--- config.mk ---
export PLATFORM = asap7
export DESIGN_NAME = neureka_pe_accumulator
export DESIGN_NICKNAME = d
export VERILOG_FILES = /design/src/rtl/neureka_pe_accumulator_pkg.sv /design/src/rtl/neureka_pe_accumulator.sv
export SDC_FILE = /design/constraint.sdc
export NUM_CORES = 1
export LEC_CHECK = 0
export BUFFER_PORTS_ARGS = -buffer_cell BUFx2_ASAP7_75t_R
export CORE_MARGIN = 2
export CORE_UTILIZATION = 30
export CORNER = BC
export CTS_CLUSTER_DIAMETER = 8
export DETAILED_ROUTE_END_ITERATION = 6
export PLACE_DENSITY = 0.53
export SLEW_MARGIN = 20
export SYNTH_ARGS = -nofsm -noshare
export SYNTH_HDL_FRONTEND = slang
export SYNTH_SLANG_ARGS = --single-unit
export TNS_END_PERCENT = 100
--- constraint.sdc ---
# times in ps, capacitances in fF
create_clock -name clk_i -period 1022 [get_ports clk_i]
set_input_delay 204.4 -clock clk_i [delete_from_list [all_inputs] [get_ports clk_i]]
set_output_delay 204.4 -clock clk_i [all_outputs]
set_load 5 [all_outputs]
--- src/rtl/neureka_pe_accumulator_pkg.sv ---
// Shared types, widths and the saturation helper
// for the NEUREKA PE shift-accumulator.
package neureka_package;

    localparam int unsigned PRES_WIDTH = 33;
    localparam int unsigned ACC_WIDTH  = 48;
    localparam int unsigned OUT_WIDTH  = 32;
    localparam int unsigned QW_WIDTH   = 4;
    localparam int unsigned ITER_WIDTH = 16;

    typedef enum logic [1:0] {
        IDLE,
        ACCUM,
        OUTPUT
    } pe_accum_state_t;

    typedef struct packed {
        logic [QW_WIDTH-1:0]   qw;
        logic [ITER_WIDTH-1:0] n_iter;
        logic                  signed_w;
    } ctrl_pe_accum_t;

    typedef struct packed {
        logic busy;
        logic done;
    } flags_pe_accum_t;

    // Clamp a wide two's complement value into the OUT_WIDTH signed range.
    function automatic logic [OUT_WIDTH-1:0] sat_acc(
        input logic [ACC_WIDTH-1:0] acc
    );
        logic [ACC_WIDTH-OUT_WIDTH:0] hi;
        hi = acc[ACC_WIDTH-1:OUT_WIDTH-1];
        if ((&hi) || (~|hi)) begin
            return acc[OUT_WIDTH-1:0];
        end else if (acc[ACC_WIDTH-1]) begin
            return {1'b1, {(OUT_WIDTH-1){1'b0}}};
        end else begin
            return {1'b0, {(OUT_WIDTH-1){1'b1}}};
        end
    endfunction

endpackage

--- src/rtl/neureka_pe_accumulator.sv ---
// Bit-serial shift-accumulator behind a binconv PE; emits one
// saturated result per job on a valid/ready stream.
module neureka_pe_accumulator
    import neureka_package::*;
(
    input  logic                  clk_i,
    input  logic                  rst_ni,
    input  logic                  clear_i,
    input  logic                  enable_i,
    input  logic                  start_i,
    input  logic [QW_WIDTH-1:0]   qw_i,
    input  logic [ITER_WIDTH-1:0] n_iter_i,
    input  logic                  signed_w_i,
    input  logic [PRES_WIDTH-1:0] pres_data_i,
    input  logic                  pres_valid_i,
    output logic                  pres_ready_o,
    output logic [OUT_WIDTH-1:0]  acc_data_o,
    output logic                  acc_valid_o,
    input  logic                  acc_ready_i,
    output logic                  busy_o,
    output logic                  done_o
);

    localparam logic [QW_WIDTH-1:0]   QW_ONE   = 1;
    localparam logic [ITER_WIDTH-1:0] ITER_ONE = 1;

    pe_accum_state_t       state_q, state_d;
    ctrl_pe_accum_t        ctrl_q, ctrl_d;
    flags_pe_accum_t       flags;
    logic [ACC_WIDTH-1:0]  acc_q, acc_d;
    logic [QW_WIDTH-1:0]   bit_cnt_q, bit_cnt_d;
    logic [ITER_WIDTH-1:0] iter_cnt_q, iter_cnt_d;
    logic [OUT_WIDTH-1:0]  out_q, out_d;
    logic                  valid_q, valid_d;
    logic                  done_q, done_d;

    logic [ACC_WIDTH-1:0]  term_ext;
    logic [ACC_WIDTH-1:0]  term;
    logic [ACC_WIDTH-1:0]  acc_next;
    logic                  last_bit;
    logic                  last_iter;
    logic                  beat;
    logic                  handshake;

    assign pres_ready_o = (state_q == ACCUM) & enable_i;
    assign beat         = pres_valid_i & pres_ready_o;
    assign handshake    = (state_q == OUTPUT) & valid_q & acc_ready_i;

    assign last_bit  = (bit_cnt_q == (ctrl_q.qw - QW_ONE));
    assign last_iter = (iter_cnt_q == (ctrl_q.n_iter - ITER_ONE));

    assign term_ext = {{(ACC_WIDTH-PRES_WIDTH){pres_data_i[PRES_WIDTH-1]}},
                       pres_data_i};
    assign term     = term_ext << bit_cnt_q;

    // The MSB weight bit carries negative weight for two's complement weights.
    assign acc_next = (ctrl_q.signed_w && last_bit) ? (acc_q - term)
                                                     : (acc_q + term);

    always_comb begin
        state_d    = state_q;
        ctrl_d     = ctrl_q;
        acc_d      = acc_q;
        bit_cnt_d  = bit_cnt_q;
        iter_cnt_d = iter_cnt_q;
        out_d      = out_q;
        valid_d    = valid_q;
        done_d     = 1'b0;

        if (clear_i) begin
            state_d    = IDLE;
            ctrl_d     = '0;
            acc_d      = '0;
            bit_cnt_d  = '0;
            iter_cnt_d = '0;
            out_d      = '0;
            valid_d    = 1'b0;
        end else begin
            unique case (state_q)
                IDLE: begin
                    if (start_i) begin
                        ctrl_d.qw       = (qw_i == '0) ? QW_ONE : qw_i;
                        ctrl_d.n_iter   = (n_iter_i == '0) ? ITER_ONE
                                                           : n_iter_i;
                        ctrl_d.signed_w = signed_w_i;
                        acc_d           = '0;
                        bit_cnt_d       = '0;
                        iter_cnt_d      = '0;
                        state_d         = ACCUM;
                    end
                end
                ACCUM: begin
                    if (beat) begin
                        acc_d = acc_next;
                        if (last_bit) begin
                            bit_cnt_d  = '0;
                            iter_cnt_d = iter_cnt_q + ITER_ONE;
                            if (last_iter) begin
                                out_d   = sat_acc(acc_next);
                                valid_d = 1'b1;
                                state_d = OUTPUT;
                            end
                        end else begin
                            bit_cnt_d = bit_cnt_q + QW_ONE;
                        end
                    end
                end
                OUTPUT: begin
                    if (handshake) begin
                        valid_d = 1'b0;
                        done_d  = 1'b1;
                        state_d = IDLE;
                    end
                end
                default: begin
                    state_d = IDLE;
                end
            endcase
        end
    end

    always_ff @(posedge clk_i or negedge rst_ni) begin
        if (!rst_ni) begin
            state_q    <= IDLE;
            ctrl_q     <= '0;
            acc_q      <= '0;
            bit_cnt_q  <= '0;
            iter_cnt_q <= '0;
            out_q      <= '0;
            valid_q    <= 1'b0;
            done_q     <= 1'b0;
        end else begin
            state_q    <= state_d;
            ctrl_q     <= ctrl_d;
            acc_q      <= acc_d;
            bit_cnt_q  <= bit_cnt_d;
            iter_cnt_q <= iter_cnt_d;
            out_q      <= out_d;
            valid_q    <= valid_d;
            done_q     <= done_d;
        end
    end

    assign flags.busy  = (state_q != IDLE);
    assign flags.done  = done_q;

    assign busy_o      = flags.busy;
    assign done_o      = flags.done;
    assign acc_data_o  = out_q;
    assign acc_valid_o = valid_q;

endmodule

======== Word-level counts from Yosys, hierarchy flattened ========
Index checks and enable logic that the tools add are counted.
storage, ports and cells
  register bits ........................... 125
  input bits .............................. 61
  output and inout bits ................... 36
  word-level logic and storage cells ...... 96
operators by class
  add/subtract/negate cells ............... 6
  equality and inequality tests ........... 9
  shift operators ......................... 1
  muxes and demuxes ....................... 43
  bitwise operators ....................... 4
  reductions and logical operators ........ 23
operators with widths
  cell                     number
  $mux W32                 7
  $mux W48                 4
  $pmux W48 S2             1
  $mux W16                 5
  $mux W21                 3
  $add A48 B48 Y48         1
  $shl A48 B4 Y48          1
  $sub A48 B48 Y48         1
  $pmux W16 S2             1
  $mux W4                  5
  $reduce_and A17 Y1       1
  $reduce_or A17 Y1        1
  $add A16 B1 Y16 const B  1
  $eq A16 B16 Y1           1
  $logic_not A16 Y1        1
  $sub A16 B1 Y16 const B  1
  $ne A3 B3 Y1 const B     5
  $reduce_bool A2 Y1       7
  $mux W2                  6
  $reduce_and A5 Y1        2
  $mux W1                  8
  $pmux W4 S2              1
  $reduce_and A4 Y1        2
  $pmux W2 S3              1
  other kinds (15)         19

======== Logic depth before layout (Yosys ltp) ========
Gate-level depths: netlist of the first run.
  word-level depth ........................ 13
  gate-level depth with buffers ........... 28
  mapped depth without buffers ............ 22

======== Worst setup path after synthesis of the first run ========
Ideal clock, no wire load.
  path type ............................... input to register
  start ................................... input port pres_data_i[0]
  end ..................................... register out_q[21], in the netlist acc_data_o[21]
  library setup time ...................... 6.6 ps
  arrival time ............................ 752.5 ps
  data required time ...................... 1015.4 ps
  path slack .............................. 262.9 ps
  stages on the path ...................... 24
  buffers on the path ..................... 5
  cell sequence ........................... BUFx2 AND3x1 INVx1 OA222x2 OA211x2 AND4x1 BUFx3 AND4x1 BUFx2 AO32x1 XOR2x2 XOR2x2 AND4x1 NAND2x1 OR3x1 AND3x1 XOR2x2 AND4x1 AND5x1 AND5x1 AO21x2 BUFx12f BUFx12f AOI22x1
between the ends
  word-level cells in the longest chain between the ends .. 12
  elaborated cells between the ends (all ways) .. 15
  classes of those cells .................. add/sub (2); shift (1); mux (8); reduce/logical (4)
ends and longest elaborated chain
  item                                                  RTL line                                                    RTL
  start: declaration                                    neureka_pe_accumulator.sv:14                                input logic [PRES_WIDTH-1:0] pres_data_i,
  $shl A48 B4 Y48 *                                     neureka_pe_accumulator.sv:54                                assign term = term_ext << bit_cnt_q;
  $add A48 B48 Y48 or $sub A48 B48 Y48 (tied branches)  neureka_pe_accumulator.sv:58, neureka_pe_accumulator.sv:57
  $mux W48 *                                            neureka_pe_accumulator.sv:57                                assign acc_next = (ctrl_q.signed_w && last_bit) ? (acc_q - term)
  $reduce_or A17 Y1                                     neureka_pe_accumulator_pkg.sv:34                            if ((&hi) || (~|hi)) begin
  $logic_not A1 Y1                                      neureka_pe_accumulator_pkg.sv:34
  $logic_or A1 B1 Y1                                    neureka_pe_accumulator_pkg.sv:34
  $mux W32 *                                            neureka_pe_accumulator_pkg.sv:34
  $mux W32 *                                            neureka_pe_accumulator.sv:98                                if (last_iter) begin
  $mux W32 *                                            neureka_pe_accumulator.sv:95                                if (last_bit) begin
  $mux W32 *                                            neureka_pe_accumulator.sv:93                                if (beat) begin
  $mux W32 *                                            neureka_pe_accumulator.sv:79                                unique case (state_q)
  $mux W32 *                                            neureka_pe_accumulator.sv:70                                if (clear_i) begin
  end signal: assignment                                neureka_pe_accumulator.sv:138                               out_q <= out_d;
  end: declaration                                      neureka_pe_accumulator.sv:33                                logic [OUT_WIDTH-1:0] out_q, out_d;
Mark *: on every way between the ends. The rest lies on a longest branch, timed or not. The select of a mux whose other input is x is not followed.
A chain may end at the register's enable or synchronous reset.

======== Worst setup path after layout of the first run ========
  start ................................... register bit_cnt_q[2]
  end ..................................... register out_q[6], in the netlist acc_data_o[6]
between the ends
  word-level cells in the longest chain between the ends .. 12
  elaborated cells between the ends (all ways) .. 19
  classes of those cells .................. add/sub (2); eq/ne (1); shift (1); mux (8); reduce/logical (7)
ends and longest elaborated chain
  item                                             RTL line                                                    RTL
  start: declaration                               neureka_pe_accumulator.sv:31                                logic [QW_WIDTH-1:0] bit_cnt_q, bit_cnt_d;
  start signal: assignment                         neureka_pe_accumulator.sv:136                               bit_cnt_q <= bit_cnt_d;
  $shl A48 B4 Y48 or $eq A4 B4 Y1 (tied branches)  neureka_pe_accumulator.sv:54, neureka_pe_accumulator.sv:49
  $add A48 B48 Y48, or another cell as far along   neureka_pe_accumulator.sv:58                                : (acc_q + term);
  $mux W48                                         neureka_pe_accumulator.sv:57
  $reduce_or A17 Y1                                neureka_pe_accumulator_pkg.sv:34
  $logic_not A1 Y1                                 neureka_pe_accumulator_pkg.sv:34
  $logic_or A1 B1 Y1                               neureka_pe_accumulator_pkg.sv:34
  $mux W32                                         neureka_pe_accumulator_pkg.sv:34
  $mux W32                                         neureka_pe_accumulator.sv:98
  $mux W32                                         neureka_pe_accumulator.sv:95
  $mux W32                                         neureka_pe_accumulator.sv:93
  $mux W32                                         neureka_pe_accumulator.sv:79
  $mux W32                                         neureka_pe_accumulator.sv:70
Parallel ways exist; a longest one is shown, timed or not. The select of a mux whose other input is x is not followed.

==> metrics.md, run 1 <==
| Metric | Value |
|---|---|
| Run status | `complete, no violations` |
| Most frequent cells in the layout | `170 x AND2x2, 158 x INVx1, 149 x NAND2x1, 125 x DFFASRHQNx1, 125 x TIEHIx1` |
| Detail Placement HPWL | `6230 µm` |
| Fmax | `1130 MHz` |
| Final Hold Fails | `0` |
| Post-route ant nets | `0` |
| Fraction of the yosys area taken by sequential cells | `17.7%` |
| Final wirelength | `7760 µm` |
| Syn. warnings | `1` |
| RSZ-0062 raised after global routing | `no` |
| Max-cap violations | `0` |
| H-tree levels | `4` |
| Final GP Congestion | `0.588` |
| Synth Flop Type | `DFFASRHQNx1` |
| Total die area | `0.00115 mm²` |
| Core area | `885 µm²` |
| Worst path most repeated cell | `OR4x1` |
| GRT overflow | `0` |
| Most common cell after layout, fill and taps aside | `AND2x2` |
| Global Route Usage Sum | `7.81%` |
| Synth top area cells | `DFFASRHQNx1 18%, XNOR2x2 7.0%, AND2x2 5.5%` |
| CP endpoint kind | `flip-flop` |
| Setup TNS | `0 ps` |
| #FFs+latches synth | `125` |
| Hold Crit Class | `flip-flop to flip-flop` |
| Die Y | `33.9 µm` |
| Period utilisation layout | `86.5%` |
| Ports | `97` |
| Leading area contributor after synthesis | `DFFASRHQNx1` |
| Worst slack, placed | `127 ps` |
| Final antenna diode count | `0` |
| Crit path max fanout | `30` |
| Die Width | `33.9 µm` |
| Syn Area/Cell | `0.124 µm²` |
| Cts repair resizes | `0` |
| Maximum vdd drop | `1650 µV` |
| Cells after Synth | `2,170` |
| Vias/cell | `8.69` |
| # setup viols final | `0` |
| Reg clk slew, reported paths | `10 ps` |
| DRT iter0 DRCs | `568` |
| Final worst slack | `138 ps` |
| Worst path arrival time | `926 ps` |
| Worst skew pair latency | `75 ps` |
| Relative slew slack | `23.9%` |
| Layout area overhead | `6.44%` |
| Pins over their slew limit | `0` |
| Pwr per Cell Area | `3590 mW/mm²` |
| Least-Margin Pin Slew | `244 ps` |
| Routed vias | `22,300` |
| Detailed-route wire length per cell | `3.02 µm` |
| CP delay by family, top | `simple AND/OR/NAND/NOR gates` |
| Vias in the first global route | `18,900` |
| CP Cell Sequence | `NOR2x1 > AOI22x1 > AO32x1 > OR4x1 > OR4x1 > AO32x1 > OR3x1 > NAND3x2 > AO211x2 > AOI211x1 > OR4x1 > AO21x2 > XOR2x2 > AND4x1 > AND5x1 > AND4x1 > AOI21x1 > BUFx3 > AOI22x1` |
| Period minus WS final | `884 ps` |
| CP Launch Type | `flip-flop` |
| Worst EP required | `1064 ps` |
| Crit path buffers/inverters | `1` |
| CP Class | `flip-flop to flip-flop` |
| Max incr delay on CP | `108 ps` |
| Share of layout cells above drive strength 1 | `33.6%` |
| Post-CTS Setup Repair Bufs | `0` |
| Max Root-Sink Buffers | `2` |
| CTS Sinks | `125` |
| DRC Markers | `0` |
| CP max stage cell | `NOR2x1` |
| CTS tree | `done` |
| Core Util, Final | `32.3%` |
| Leak | `171 nW` |
| Synth top area share | `17.7%` |
| Root Driver | `BUFx8` |
| Pin count of the biggest net entering global routing | `67` |
| FFs w/ async S/R, synth | `100%` |
| TritonRoute pass-1 iters | `4` |
| Initial Utilization | `30.3%` |
| CTS Hold Bufs | `0` |
| Total CTS buffers | `17` |
| Fin nets | `2,347` |
| Clock skew | `20.2 ps` |
| Post-Syn Area | `268 µm²` |
| First-pass GRT wire length | `11,400 µm` |
| IO Port Bufs | `96` |
| Site Rows | `110` |
| Synth cell types | `51` |
power breakdown:
| part | internal (mW) | leakage, nW | switching [mW] |
|---|---|---|---|
| registers | 0.116 | 12.6 | 0.0126 |
| logic | 0.281 | 152 | 0.343 |
| clock network | 0.179 | 6.45 | 0.0939 |
final timing paths:
check	from	end	slack, ps	cells past startpoint
max in group asynchronous	rst_ni	ctrl_q[18]	716	2
setup / recovery	bit_cnt_q[2]	acc_data_o[6]	138	19
min in group asynchronous	rst_ni	acc_q[39]	146	1
hold / removal	acc_q[47]	acc_q[47]	42	1
hold reg to reg	acc_q[47]	acc_q[47]	42	1
setup reg to reg	bit_cnt_q[2]	acc_data_o[6]	138	19
layout make-up:
type,count,area [µm²]
Fill cell,4212,600
Multi-Input combinational cell,1746,203
Sequential cell,125,47.4
Timing Repair Buffer,109,8.33
Tap cell,276,8.05
Inverter,161,7.09
Clock buffer,24,6.24
Tie cell,125,5.47
Clock inverter,5,0.408
flip-flops by register name (all words and copies together) (netlist names):
| signal | cells |
|---|---|
| acc_q | 48 |
| ctrl_q | 21 |
| done_o | 1 |
| acc_data_o | 32 |
| state_q | 2 |
| acc_valid_o | 1 |
| iter_cnt_q | 16 |
| bit_cnt_q | 4 |
cells by family after synthesis:
| group | after synthesis | share of synthesized area, % |
|---|---|---|
| buffers and inverters | 298 | 6.81 |
| AOI/OAI and AO/OA | 739 | 36.0 |
| other | 1 | 0.0163 |
| adders and majority gates | 22 | 1.10 |
| xor gates and xnor gates | 146 | 8.73 |
| and+or+nand+nor | 839 | 29.7 |
| DFF | 125 | 17.7 |
synth_stat cells (all sizes together), types with 18 or more instances:
master     number
DFFASRHQN     125
NOR2           65
AO32           33
NOR3           20
BUF           137
OR2            40
OR4            74
AO21          122
AO221          26
AO31           20
AOI22          56
OAI21          54
OA211          75
XOR2           29
AND5           27
AND2          170
AND3          104
OA31           24
AOI211         44
AO22           52
OAI22          37
AND4           47
MAJ            21
XNOR2         117
OR5            18
INV           161
AOI21          58
OA21           94
NAND2         149
OR3           109
worst register-to-register path, stage by stage, from the launching register on:
cell	delay, ps
DFFASRHQNx1	107
NOR2x1	118
AOI22x1	29
AO32x1	42
OR4x1	55
OR4x1	79
AO32x1	58
OR3x1	36
NAND3x2	23
AO211x2	24
AOI211x1	14
OR4x1	38
AO21x2	29
XOR2x2	25
AND4x1	21
AND5x1	36
AND4x1	27
AOI21x1	7
BUFx3	32
AOI22x1	56
layer usage:
layer | GRT usage, % | up-vias | wire, µm
M2 | 20.3 | 12800 | 3420
M7 | 0 | - | 0
M5 | 1.24 | 0 | 118
M6 | 0 | 0 | 0
M1 | - | 8214 | -
M3 | 14.1 | 1273 | 3490
M4 | 2.46 | 85 | 730
metrics by stage:
stage | total power, mW | instance area, µm² | instances | hold WS (ps)
final | 1.02 | 286 | 2571 | 41.7
after global placement | 0.746 | 279 | 2542 | 41.7
after CTS | 1.03 | 286 | 2571 | 41.9
after detailed placement | 0.751 | 279 | 2542 | 41.4
after floorplan | 0.681 | 274 | 2294 | 37.2
after global routing | 1.06 | 286 | 2571 | 43.2
Note: power is estimated with default switching activity, not from simulation.
==> run 2, diff against run 1 <==
Settings changed: CORE_UTILIZATION 30 to 49, PLACE_DENSITY 0.53 to 0.74.
==> run 2 against run 1 <==
Critical path depth up 1; core utilization up 20 points; first-iteration DRC count up 22%; clock power up 2%; power about the same; clock skew up 4.7 ps; final cell count down 3.9%; non-clock buffer count up 1; largest cell class unchanged.
==> metrics.md, run 2 (synthesis gave the netlist of run 1 again) <==
| Metric | Value |
|---|---|
| Pwr per Cell Area | `3610 mW/mm² (+0.70%)` |
| Area after DPL | `276 µm² (-1.0%)` |
| CP Class | `flip-flop to flip-flop` |
| Worst path most repeated cell | `OR4x1` |
| DRC Markers | `0 (unchanged)` |
| CTS Sinks | `125 (unchanged)` |
| Pin count of the biggest net entering global routing | `84 (+25%)` |
| TritonRoute pass-1 iters | `4 (unchanged)` |
| Least-Margin Pin Slew | `226 ps (-17.5 ps)` |
| CP delay by family, top | `simple AND/OR/NAND/NOR gates` |
| Max-cap violations | `0 (unchanged)` |
| Worst path arrival time | `952 ps (+26 ps)` |
| Maximum vdd drop | `1390 µV (-16%)` |
| Worst skew pair latency | `76 ps (about the same)` |
| Initial Utilization | `49.5% (+19 points)` |
| Clock share of power | `27.2% (+0.6 points)` |
| DRT iter0 DRCs | `695 (+22%)` |
| Tot Pwr | `1.02 mW (about the same)` |
| CTS tree | `done` |
| Fillers | `2,873 (-32%)` |
| RSZ-0062 raised after global routing | `no` |
| Setup TNS | `0 ps (unchanged)` |
| Max reg flops | `48 (unchanged)` |
| Max Root-Sink Buffers | `2 (unchanged)` |
| H-tree levels | `4 (unchanged)` |
| Pins over their slew limit | `0 (unchanged)` |
| Reg clk slew, reported paths | `11 ps (about the same)` |
| Final GP Congestion | `0.655 (+11%)` |
| Flop pwr share | `12.6% (about the same)` |
| Total die area | `751 µm² (-35%)` |
| Global Route Usage Sum | `10.7% (+2.9 points)` |
| Layout area overhead | `5.74%` |
| Fmax | `1110 MHz (-1.5%)` |
| CP Launch Type | `flip-flop` |
| Worst EP required | `1077 ps (+13 ps)` |
| CTS Hold Bufs | `0 (unchanged)` |
| Root Driver | `BUFx8` |
| Leak | `171 nW (+0.41%)` |
| Detail Placement HPWL | `5590 µm (-10%)` |
| Period minus WS final | `898 ps (+13.3 ps)` |
| GRT overflow | `0 (unchanged)` |
| Hold Crit Class | `flip-flop to flip-flop` |
| Vias/cell | `9.09 (+4.6%)` |
| Worst hold margin | `41.1 ps (-0.640 ps)` |
| Core Util, Final | `52.4% (+20 points)` |
| Most frequent cells in the layout | `170 x AND2x2, 158 x INVx1, 149 x NAND2x1, 125 x DFFASRHQNx1, 125 x TIEHIx1` |
| # setup viols final | `0 (unchanged)` |
| Site Rows | `86 (-22%)` |
| Int Power | `0.571 mW (-0.70%)` |
| Detailed-route wire length per cell | `2.81 µm (-6.9%)` |
| Final wirelength | `6950 µm (-10%)` |
| Max incr delay on CP | `107 ps (about the same)` |
| Worst slack, placed | `118 ps (-9.59 ps)` |
| P_sw | `0.454 mW (+0.97%)` |
| Crit path max fanout | `83 (+180%)` |
| Die Y | `27.4 µm (-19%)` |
| Die Width | `27.4 µm (-19%)` |
| Post-CTS Setup Repair Bufs | `0 (unchanged)` |
| Final antenna diode count | `0 (unchanged)` |
| Core area | `542 µm² (-39%)` |
| Logic pwr share | `60.2% (-0.7 points)` |
| Final Hold Fails | `0 (unchanged)` |
| Period utilisation layout | `87.8% (+1.3 points)` |
| IO Port Bufs | `96 (unchanged)` |
| Fin nets | `2,348 (+0.043%)` |
| Most common cell after layout, fill and taps aside | `AND2x2` |
| Relative slew slack | `29.3% (+5.5 points)` |
| Ports | `97 (unchanged)` |
| Share of layout cells above drive strength 1 | `33.7% (+0.12 points)` |
| Post-route ant nets | `0 (unchanged)` |
| Cts repair resizes | `0 (unchanged)` |
| Most flop-heavy register | `acc_q` |
| Run status | `complete, no violations` |
| Clock skew | `24.9 ps (+4.74 ps)` |
| Switch share | `44.3% (+0.41 points)` |
| CP Cell Sequence | `BUFx6f > NAND2x1 > OA21x2 > AOI22x1 > AO32x1 > OR4x1 > OR4x1 > AO32x1 > OR3x1 > NAND3x2 > AO211x2 > AOI211x1 > OR4x1 > AO21x2 > XNOR2x2 > AND4x1 > AND5x1 > AND5x1 > AO21x2 > AOI22x1` |
| Final worst slack | `124 ps (-13.3 ps)` |
| CP max stage cell | `DFFASRHQNx1` |
| Crit path buffers/inverters | `1 (unchanged)` |
| Routed vias | `22,500 (+0.51%)` |
| Total CTS buffers | `17 (unchanged)` |
| First-pass GRT wire length | `10,600 µm (-7.3%)` |
| Finished Layout Cells | `2,471 (-3.9%)` |
| Total placed cells including tap cells | `2,439 (-4.1%)` |
| Cell area after layout | `284 µm² (-0.66%)` |
| Vias in the first global route | `19,400 (+2.4%)` |
| CP endpoint kind | `flip-flop` |
## run 2: worst paths after layout
path,startpoint,end,slack (ps),cells after the start
min,acc_data_o[17],acc_data_o[17],41,1
max reg2reg,bit_cnt_q[1],acc_data_o[2],124,20
max,bit_cnt_q[1],acc_data_o[2],124,20
max in group asynchronous,rst_ni,bit_cnt_q[0],739,2
min reg2reg,acc_data_o[17],acc_data_o[17],41,1
min in group asynchronous,rst_ni,acc_q[42],147,1
## run 2: cell type report
| type | count | area (µm²) | share of cell area (%) |
|---|---|---|---|
| Clock buffer | 20 | 5.79 | 2.04 |
| Clock inverter | 12 | 1.87 | 0.658 |
| Inverter | 161 | 7.09 | 2.50 |
| Multi-Input combinational cell | 1746 | 203 | 71.4 |
| Sequential cell | 125 | 47.4 | 16.7 |
| Tap cell | 172 | 5.02 | 1.77 |
| Tie cell | 125 | 5.47 | 1.93 |
| Timing Repair Buffer | 110 | 8.47 | 2.99 |
## run 2: power groups by stage
stage	combinational [mW]	sequential [mW]	clock [mW]
after floorplan	0.556	0.125	0
after global placement	0.603	0.131	0
after detailed placement	0.610	0.131	0
after CTS	0.610	0.129	0.280
after global routing	0.638	0.130	0.288
final	0.617	0.129	0.278
## run 2: routing by layer
layer  share of wire, %  vias to the layer above  GRT usage [%]  wire length [µm]
M7                    0                        -              0                 0
M6                 0.10                        0              0                 7
M5                  1.4                        6           1.58                99
M4                   15                      119           4.04              1010
M3                   46                     1729           19.8              3170
M2                   38                    12400           26.8              2660
M1                    -                     8221              -                 -
==> run 3, diff against run 2 <==
Settings changed: RECOVER_POWER set to 100, SLEW_MARGIN 20 to unset.
==> run 3 against run 2 <==
The flow now finishes with violations (max-slew violations); final cell count stayed put; hold slack better by 0.61 ps; critical path depth is 1 lower; power is 0.16% higher; design area hardly changed; via count is 0.97% higher; clock-buffer cell count stayed put; largest cell class unchanged.
==> metrics.md, run 3 (synthesis gave the netlist of run 1 again) <==
| Metric | Value |
|---|---|
| Fmax | `1070 MHz (-3.8%)` |
| Max Root-Sink Buffers | `2 (unchanged)` |
| First-pass GRT wire length | `10,500 µm (-0.25%)` |
| Worst path arrival time | `983 ps (+31 ps)` |
| Most common cell after layout, fill and taps aside | `AND2x2` |
| Period minus WS final | `934 ps (+35.9 ps)` |
| Final Hold Fails | `0 (unchanged)` |
| CP Launch Type | `flip-flop` |
| Pin count of the biggest net entering global routing | `84 (unchanged)` |
| Root Driver | `BUFx8` |
| Least-Margin Pin Slew | `323 ps (+96.8 ps)` |
| Final antenna diode count | `0 (unchanged)` |
| IO Port Bufs | `96 (unchanged)` |
| DRC Markers | `0 (unchanged)` |
| Max-cap violations | `0 (unchanged)` |
| CTS Hold Bufs | `0 (unchanged)` |
| Maximum vdd drop | `1400 µV (+0.88%)` |
| Routed vias | `22,700 (+0.97%)` |
| # setup viols final | `0 (unchanged)` |
| Setup TNS | `0 ps (unchanged)` |
| Global Route Usage Sum | `10.7% (about the same)` |
| Worst slack, placed | `120 ps (+2.04 ps)` |
| Layout area overhead | `5.65% (about the same)` |
| Worst skew pair latency | `70 ps (-7 ps)` |
| Relative slew slack | `-0.910% (-30 points)` |
| Final GP Congestion | `0.655 (unchanged)` |
| Failing checks | `max-slew violations` |
| Post-CTS Setup Repair Bufs | `0 (unchanged)` |
| Period utilisation layout | `91.3% (+3.5 points)` |
| RSZ-0062 raised after global routing | `no` |
| TritonRoute pass-1 iters | `5 (+1)` |
| Initial Utilization | `49.5% (unchanged)` |
| Max reg flops | `48 (unchanged)` |
| Hold Crit Class | `flip-flop to flip-flop` |
| Detailed-route wire length per cell | `2.83 µm (+0.52%)` |
| Post-route ant nets | `0 (unchanged)` |
| Die Y | `27.4 µm (unchanged)` |
| CP endpoint kind | `flip-flop` |
| CP Class | `flip-flop to flip-flop` |
| Leak | `171 nW (-0.35%)` |
| H-tree levels | `4 (unchanged)` |
| CTS Sinks | `125 (unchanged)` |
| GRT overflow | `0 (unchanged)` |
| Final wirelength | `6980 µm (+0.52%)` |
| Vias/cell | `9.17 (+0.97%)` |
| Die Width | `27.4 µm (unchanged)` |
| Crit path max fanout | `49 (-41%)` |
| Most frequent cells in the layout | `170 x AND2x2, 158 x INVx1, 149 x NAND2x1, 125 x DFFASRHQNx1, 125 x TIEHIx1` |
| Total CTS buffers | `17 (unchanged)` |
| Core area | `542 µm² (unchanged)` |
| CTS tree | `done` |
| Reg clk slew, reported paths | `10 ps (about the same)` |
| Run status | `finished with violations` |
| Total die area | `751 µm² (unchanged)` |
| Core Util, Final | `52.3% (about the same)` |
| DRT iter0 DRCs | `581 (-16%)` |
| Fin nets | `2,348 (unchanged)` |
| Most flop-heavy register | `acc_q` |
| Final worst slack | `88.4 ps (-35.9 ps)` |
| Pwr per Cell Area | `3620 mW/mm² (+0.24%)` |
| Clock skew | `16.0 ps (-8.96 ps)` |
| Ports | `97 (unchanged)` |
| Pins over their slew limit | `12 (+12)` |
| Vias in the first global route | `19,300 (-0.30%)` |
| Cts repair resizes | `0 (unchanged)` |
| Share of layout cells above drive strength 1 | `33.5% (-0.17 points)` |
| Worst EP required | `1072 ps (-5 ps)` |
| Site Rows | `86 (unchanged)` |
| Detail Placement HPWL | `5600 µm (+0.11%)` |
## run 3: cell count changes in the layout (fill, tap and decap cells not counted)
cell / change
AO21x2: -4
BUFx10: -1
BUFx2: +5
BUFx3: -4
BUFx8: +1
BUFx6f: -1
INVx4: +1
INVx5: -1
AO21x1: +4
## run 3: final timing paths
check / startpoint / to / slack, ps / cells past startpoint
max: bit_cnt_q[0] / acc_data_o[2] / 88 / 19
min: acc_data_o[17] / acc_data_o[17] / 42 / 1
max reg2reg: bit_cnt_q[0] / acc_data_o[2] / 88 / 19
min reg2reg: acc_data_o[17] / acc_data_o[17] / 42 / 1
max in group asynchronous: rst_ni / bit_cnt_q[1] / 649 / 2
min in group asynchronous: rst_ni / acc_q[42] / 165 / 1
## run 3: per-layer routing
layer  wire length [µm]  global-route usage [%]
M7                    0                       0
M6                    0                       0
M5                  106                    1.73
M4                 1070                    3.98
M3                 3200                    19.9
M2                 2610                    26.6
## run 3: report_power, final
group          switching [mW]  internal [mW]  leakage [nW]
clock                   0.104          0.176          6.86
sequential             0.0135          0.116          12.6
combinational           0.337          0.281           151
## run 3: stage by stage
stage,std cells,power (mW),cell area [µm²],hold slack [ps]
after floorplan,2294,0.681,274,37.2
after global placement,2438,0.734,276,39.8
after detailed placement,2439,0.741,276,40.3
after CTS,2471,1.02,284,40.5
after global routing,2471,1.06,283,42.0
final,2471,1.03,283,41.7
## run 3: critical path, stage by stage, from the launching register on
cell and delay [ps]:
DFFASRHQNx1 89, INVx1 22, BUFx2 60, NOR3x1 24, OA211x2 48, NAND2x1 60
BUFx2 68, OAI21x1 47, AO21x1 34, OR4x1 40, OR5x1 36, AO21x1 21
OAI21x1 19, AOI21x1 13, XOR2x2 29, AND4x1 25, AND5x1 30, AND5x1 36
AO21x1 111, AOI22x1 30
## run 3: cell type report
cell class / count / area [µm²]
Tie cell: 125 / 5.47
Clock buffer: 20 / 5.89
Fill cell: 2866 / 258
Timing Repair Buffer: 110 / 8.21
Clock inverter: 12 / 1.85
Inverter: 161 / 7.09
Multi-Input combinational cell: 1746 / 203
Tap cell: 172 / 5.02
Sequential cell: 125 / 47.4
